File: config.mk
export PLATFORM = asap7
export DESIGN_NAME = seq_divider
export DESIGN_NICKNAME = d
export VERILOG_FILES = /design/src/rtl/seq_divider_pkg.sv /design/src/rtl/div_step.sv /design/src/rtl/seq_divider.sv
export SDC_FILE = /design/constraint.sdc
export NUM_CORES = 1
export LEC_CHECK = 0
export BUFFER_PORTS_ARGS = -buffer_cell BUFx2_ASAP7_75t_R
export CAP_MARGIN = 0
export CORE_ASPECT_RATIO = 1.25
export CORE_MARGIN = 1
export CORE_UTILIZATION = 64
export CORNER = BC
export CTS_CLUSTER_SIZE = 40
export DETAILED_ROUTE_END_ITERATION = 6
export PLACE_DENSITY = 0.92
export SYNTH_ARGS = -nofsm -noshare
export SYNTH_HDL_FRONTEND = slang
export SYNTH_HIERARCHICAL = 1
export SYNTH_MINIMUM_KEEP_SIZE = 0
export SYNTH_SLANG_ARGS = --single-unit
File: constraint.sdc
# times in ps, capacitances in fF
create_clock -name clock -period 481 [get_ports clock]
set_clock_uncertainty 15 [all_clocks]
set_input_delay 24.05 -clock clock [delete_from_list [all_inputs] [get_ports clock]]
set_output_delay 24.05 -clock clock [all_outputs]
set_load 2 [all_outputs]
File: src/rtl/seq_divider_pkg.sv
// Shared state encoding and default operand widths for the sequential divider.
`default_nettype none

package seq_divider_pkg;

  localparam int DEF_DVD_W = 16;
  localparam int DEF_DVS_W = 8;

  typedef enum logic [1:0] {
    ST_IDLE = 2'd0,
    ST_RUN  = 2'd1,
    ST_DONE = 2'd2
  } state_e;

endpackage

`default_nettype wire

File: src/rtl/div_step.sv
// One restoring-division iteration: shift in a dividend bit, trial-subtract the divisor.
`default_nettype none

module div_step
  import seq_divider_pkg::*;
#(
  parameter int DVS_W = DEF_DVS_W
) (
  input  logic [DVS_W:0]   rem_i,
  input  logic             bit_i,
  input  logic [DVS_W-1:0] divisor_i,
  output logic [DVS_W:0]   rem_o,
  output logic             qbit_o
);

  logic [DVS_W+1:0] shift_w;
  logic [DVS_W+1:0] dvs_w;

  // Widened by one bit so the shifted remainder can never wrap before the compare.
  assign shift_w = {rem_i, bit_i};
  assign dvs_w   = {2'b00, divisor_i};
  assign qbit_o  = (shift_w >= dvs_w);
  assign rem_o   = (DVS_W+1)'(qbit_o ? shift_w - dvs_w : shift_w);

endmodule

`default_nettype wire

File: src/rtl/seq_divider.sv
// Multi-cycle unsigned restoring divider: one quotient bit per RUN cycle, MSB first.
`default_nettype none

module seq_divider
  import seq_divider_pkg::*;
#(
  parameter int DVD_W = DEF_DVD_W,
  parameter int DVS_W = DEF_DVS_W
) (
  input  logic             clock,
  input  logic             reset,
  input  logic             start,
  input  logic [DVD_W-1:0] dividend,
  input  logic [DVS_W-1:0] divisor,
  output logic             busy,
  output logic             done,
  output logic [DVD_W-1:0] quotient,
  output logic [DVS_W-1:0] remainder,
  output logic             dbz
);

  localparam int CNT_W = (DVD_W > 1) ? $clog2(DVD_W) : 1;

  state_e           state_q;
  logic [CNT_W-1:0] cnt_q;
  logic [DVD_W-1:0] dvd_q;
  logic [DVS_W-1:0] dvs_q;
  logic [DVS_W:0]   rem_q;
  logic [DVD_W-1:0] quo_q;
  logic             busy_q;
  logic             done_q;
  logic [DVD_W-1:0] quo_out_q;
  logic [DVS_W-1:0] rem_out_q;
  logic             dbz_q;

  logic [DVS_W:0]   rem_d;
  logic             qbit_d;

  div_step #(.DVS_W(DVS_W)) u_step (
    .rem_i     (rem_q),
    .bit_i     (dvd_q[DVD_W-1]),
    .divisor_i (dvs_q),
    .rem_o     (rem_d),
    .qbit_o    (qbit_d)
  );

  always_ff @(posedge clock) begin
    if (reset) begin
      state_q   <= ST_IDLE;
      cnt_q     <= '0;
      dvd_q     <= '0;
      dvs_q     <= '0;
      rem_q     <= '0;
      quo_q     <= '0;
      busy_q    <= 1'b0;
      done_q    <= 1'b0;
      quo_out_q <= '0;
      rem_out_q <= '0;
      dbz_q     <= 1'b0;
    end else begin
      done_q <= 1'b0;
      case (state_q)
        ST_IDLE: begin
          if (start) begin
            dvd_q  <= dividend;
            dvs_q  <= divisor;
            rem_q  <= '0;
            quo_q  <= '0;
            cnt_q  <= CNT_W'(DVD_W - 1);
            busy_q <= 1'b1;
            if (divisor == '0) begin
              state_q   <= ST_DONE;
              done_q    <= 1'b1;
              quo_out_q <= '1;
              rem_out_q <= dividend[DVS_W-1:0];
              dbz_q     <= 1'b1;
            end else begin
              state_q <= ST_RUN;
            end
          end
        end
        ST_RUN: begin
          rem_q <= rem_d;
          quo_q <= {quo_q[DVD_W-2:0], qbit_d};
          dvd_q <= dvd_q << 1;
          cnt_q <= cnt_q - 1'b1;
          // The last iteration's result goes straight to the outputs on this edge.
          if (cnt_q == '0) begin
            state_q   <= ST_DONE;
            done_q    <= 1'b1;
            quo_out_q <= {quo_q[DVD_W-2:0], qbit_d};
            rem_out_q <= rem_d[DVS_W-1:0];
            dbz_q     <= 1'b0;
          end
        end
        ST_DONE: begin
          state_q <= ST_IDLE;
          busy_q  <= 1'b0;
        end
        default: begin
          state_q <= ST_IDLE;
          busy_q  <= 1'b0;
        end
      endcase
    end
  end

  assign busy      = busy_q;
  assign done      = done_q;
  assign quotient  = quo_out_q;
  assign remainder = rem_out_q;
  assign dbz       = dbz_q;

endmodule

`default_nettype wire

Word level (Yosys, flattened, before mapping)
Cells that the tools add are included.
Widths: inputs -> output; s select.

word-level totals
  bits of input ports = 27
  flip-flop bits (word level) = 81

operators by class
  magnitude comparators = 1
  multiplexer cells = 31
  equal/unequal tests = 4
  bitwise gates (word level) = 1
  add/sub/neg operators = 2
  reductions and logical operators = 9

operators with widths
  kind                 number
  $mux 16              4
  $pmux 16 s2          2
  $pmux 15 s2          1
  $mux 8               3
  $mux 9               2
  $pmux 9 s2           1
  $pmux 8 s2           1
  $mux 15              1
  $ge 10x8->1          1
  $sub 9x8->9          1
  $logic_not 8->1      1
  $pmux 4 s2           1
  $reduce_and 2->1     4
  $mux 1               7
  $mux 2               3
  $ne 2x2->1 const B   3
  $pmux 1 s2           3
  $logic_not 4->1      1
  $mux 4               1
  $pmux 2 s2           1
  $reduce_and 4->1     1
  $sub 4x1->4 const B  1
  $eq 2x1->1 const B   1
  $logic_not 2->1      1
  2 further kinds      2

Logic depth before layout (Yosys ltp)
  word-level depth = 4
  depth in mapped cells = 14
  mapped depth without buffers = 14

Modules after synthesis
Netlist, hierarchy kept.

modules (own cells, without submodules)
  module       instances  area an instance (sq um)  seq. area each (sq um)  cells each
  seq_divider  1          54.281                    23.620                  402
  div_step     1          8.719                     0.000                   73

Worst setup path after synthesis
OpenSTA, ideal clock, no wires.

  path type = reg2reg
  start = register dvd_q[15]
  end = register rem_out_q[7], in the netlist remainder[7]
  arrival time = 302.1 ps
  cell stages (with the launch flop) = 15
  setup slack = 149.8 ps
  period minus slack after synthesis = 331.2 ps
  library setup time = 14.0 ps
  path buffers = 0
  path through = DFFHQNx1 INVx1 INVx1 AND2x2 FAx1 MAJx2 MAJx2 AOI221x1 AO32x1 AO21x2 XNOR2x1 INVx1 OR3x1 AO221x1 OAI21x1

on the way
  cells in the longest elaborated chain, start to end = 4
  elaborated cells on any way between the ends = 5
  classes of those cells = 1 x add/sub; 1 x order compare; 3 x mux

RTL lines
  what                                        line                            RTL
  start, declared                             seq_divider.sv:26               logic [DVD_W-1:0] dvd_q;
  start signal, assigned                      seq_divider.sv:65               dvd_q <= dividend;
  start signal, assigned                      seq_divider.sv:85               dvd_q <= dvd_q << 1;
  $sub 9x8->9 or $ge 10x8->1 (tied branches)  div_step.sv:23, div_step.sv:22
  $mux 9 (*)                                  div_step.sv:23                  assign rem_o = (DVS_W+1)'(qbit_o ? shift_w - dvs_w : shift_w);
  net rem_d[7]                                seq_divider.sv:36               logic [DVS_W:0] rem_d;
  $mux 8 (*)                                  seq_divider.sv:88               if (cnt_q == '0) begin
  $pmux 8 s2 (*)                              seq_divider.sv:62               case (state_q)
  end signal, assigned                        seq_divider.sv:75               rem_out_q <= dividend[DVS_W-1:0];
  end signal, assigned                        seq_divider.sv:92               rem_out_q <= rem_d[DVS_W-1:0];
  end, declared                               seq_divider.sv:33               logic [DVS_W-1:0] rem_out_q;

Mark *: on every way through the listed nets, which the timed path passes. The rest lies on a longest branch. The select of a mux whose other input is x is not followed.
A chain may end at the register's enable or synchronous reset.

Worst setup path after layout
Ends and elaborated chain as after synthesis.

==> impl_results.md <==
* Status: completed
* Peak supply drop at 3.55 mV
* Asr flop ratio synth at 0%
* Fin crit share at between 70 and 80%
* Syn avg cell area at 0.133 um2
* DR DRC count at 0
* Wire per inst at 1.71 um
* Synth Flop Type: DFFHQNx1
* Area contributors post-synth: DFFHQNx1, OAI21x1, AO221x1
* FF-to-FF setup slack at 129 ps
* Reg-to-Reg Start: dvd_q[15]
* Clock sinks at slightly above 80
* Vias in the first global route at 4,234
* Htree depth at 3
* Half-perimeter wire length after placement at 758 um
* GP Congestion at 0.517
* FMAX at 2.84 GHz
* Finished Layout Cells at roughly 630
* Crit Path Class: reg2reg
* Share of Yosys cell area claimed by the top area cell type at 37.5%
* Post-Synthesis Cells at 475
* Final setup fails at 0
* Filler Cell Count at 412
* Initial Utilization at 66.3%
* Grt ovf at 0
* Post-Syn Nets at 503
* Layout Nets at 578
* Area growth, synth to finish at 13.1%
* CTS Buffer Depth at 2
* Cell Pwr Density at 11,000 mW/mm2
* RSZ-0062 raised after global routing: no
* Post-synth top area cell: DFFHQNx1
* Antenna cells at 0
* Crit path max-delay family: compound AO/OA/AOI/OAI gates
* Flops & latches, synth at 81
* Mapped Area at 63.0 um2
* Top cell by count, worst path: INVx1
* Routed Antenna Nets at 0
* Largest net degree at the start of global routing at 65
* Global-route wire length before repair at 1.81 mm
* Final hold violation count at 0
* Port Buffers at 53
* Register area share after synthesis at a little under two fifths
* Via-to-Cell Ratio at between 6 and 7
* Worst EP arrival at around 370 ps
* Total CTS buffers at 9
* Post-CTS Setup Inserts at 0
* Max-cap violations at 0
* Via Count at approximately 4,200
* Min Tclk post-route at 352 ps
* Hold Path Class: in2reg
* Worst Max-Slew Pin Slew at 146 ps
* Clock latency on the worst-skew pair at 48 ps
* Worst Path Required at ~500 ps
* Clk slew on worst S/H paths at 19 ps
* Worst reg2reg path endpoint: remainder[7]
* Yosys Warn Count at 33
* Reg2Reg Depth at 14
* Pleak at 0.0435 uW
* Top post-synthesis cells by count: DFFHQNx1, INVx1, OAI21x1, OA211x2
* Post-CTS Hold Buffers at 38
* Area of the die at approximately 140 um2
* Final TNS setup at 0 ps
* Initial drt markers at 154
* Critical-path maximum fanout at 8
* Dpl cells at 580
* All-Layer GR Usage at 9.67%
* Largest stage delay, worst path at 40 ps
* Critical path launch point type: flop
* Row cnt at 40
* Share of cells above drive strength 1 at 39.8%
* Final WL at 1.08 mm
* Die X at between 10 and 15 um
* Final Max Slew Viols at 0
* Crit. End Element: flop
* Setup crit start: dvd_q[15]
* Crit path cell chain: INVx1 > INVx1 > AND2x2 > FAx1 > MAJx2 > MAJx2 > AOI221x1 > AO32x1 > AO21x2 > XNOR2x1 > INVx1 > OR3x1 > AO221x1 > OAI21x1
* Count leader, synth: DFFHQNx1
* CTS tree: built
* Root Driver: BUFx4
* Worst Path Buf+Inv at 3
* Hold endpoint: dvd_q[2]
* Floorplan core area at 95.1 um2
* Cell variety after synth at 36
* Worst Hold Launch: dividend[2]
* Die H at 13.1 um
* I/O pin cnt at 54
* Post-CTS sizing at 0
* Critical path's slowest cell: AOI221x1
* First drt pass iteration count at 4
* Max_slew headroom at between 50% and 60%
* WHS Path Cells at 5
-- registers in the layout, indices dropped and copies added, names as in the netlist --
| signal | flops |
|---|---|
| done | 1 |
| quotient | 16 |
| cnt_q | 4 |
| dbz | 1 |
| rem_q | 9 |
| busy | 1 |
| quo_q | 15 |
| dvd_q | 16 |
| dvs_q | 8 |
| remainder | 8 |
| state_q | 2 |
-- per-stage QoR --
stage | hold slack (ps) | cell area (um2) | utilization, % | total power [uW] | setup slack [ps]
3_5_place_dp | 20.1 | 66.6 | 70.0 | 603 | 137
3_3_place_gp | 19.9 | 66.6 | 70.0 | 598 | 144
6_report | 1.40 | 71.3 | 75.0 | 781 | 129
2_1_floorplan | 18.9 | 63.0 | - | 578 | 150
5_1_grt | 0.804 | 71.3 | 75.0 | 803 | 118
4_1_cts | 0.222 | 71.2 | 74.9 | 781 | 131
-- final cells by class --
class                      count  area (um2)  share of cell area (%)
multi-input combinational    285        32.9                    46.2
sequential                    81        23.6                    33.1
timing repair buffer          98        7.23                    10.1
inverter                      75        3.32                    4.66
tap                           80        2.33                    3.27
clock buffer                  11        1.59                    2.23
clock inverter                 3       0.262                   0.368
-- worst max-delay path by stage --
| stage | to | slack (ps) | depth (start not counted) |
|---|---|---|---|
| after floorplan | remainder[7] | 150 | 14 |
| after global placement | remainder[7] | 144 | 14 |
| after detailed placement | remainder[7] | 137 | 14 |
| after CTS | remainder[7] | 131 | 14 |
| after global routing | remainder[7] | 118 | 14 |
| final | remainder[7] | 129 | 14 |
-- layout by cell type, fill, tap and decap left out, drive strengths merged --
master / instances
AND3: 12
FA: 1
MAJ: 7
AND5: 1
OR4: 3
AOI22: 1
NOR2: 13
OAI22: 17
OA211: 26
BUF: 109
NAND3: 1
AOI211: 8
AOI21: 4
OAI21: 34
AO21: 19
XNOR2: 16
NAND2: 28
AO211: 1
OR3: 11
DFFHQN: 81
AO221: 24
INV: 78
AO32: 1
AOI221: 1
XOR2: 3
OA21: 12
OR2: 25
AND2: 16
-- power by group --
part | switching (uW) | leakage, uW | internal (uW)
logic | 144 | 0.0287 | 145
registers | 20.6 | 0.0132 | 292
clock network | 89.5 | 0.00157 | 90.4
-- worst reg2reg max path, stage by stage, from the launching register on --
cell and delay, ps:
DFFHQNx1 37, INVx1 13, INVx1 16, AND2x2 21
FAx1 23, MAJx2 23, MAJx2 20, AOI221x1 41
AO32x1 41, AO21x2 20, XNOR2x1 9, INVx1 7
OR3x1 23, AO221x1 25, OAI21x1 7
-- routing by layer --
metal  up-vias  track usage (%)  wire length (um)
M1        1752                -                 -
M2        2224             18.2               351
M3         229             23.0               610
M4          33             2.27                89
M5           0             3.19                32
M6           0                0                 0
M7           -                0                 0
-- cell families after synthesis --
logic type / synth area share, %
buffers and inverters: 10.3
AND/OR/NAND/NOR: 16.2
AO/OA/AOI/OAI: 29.3
XOR/XNOR: 4.93
adder cells (fa/ha/maj): 1.78
flip-flops: 37.5
(Power assumes the default switching activity.)
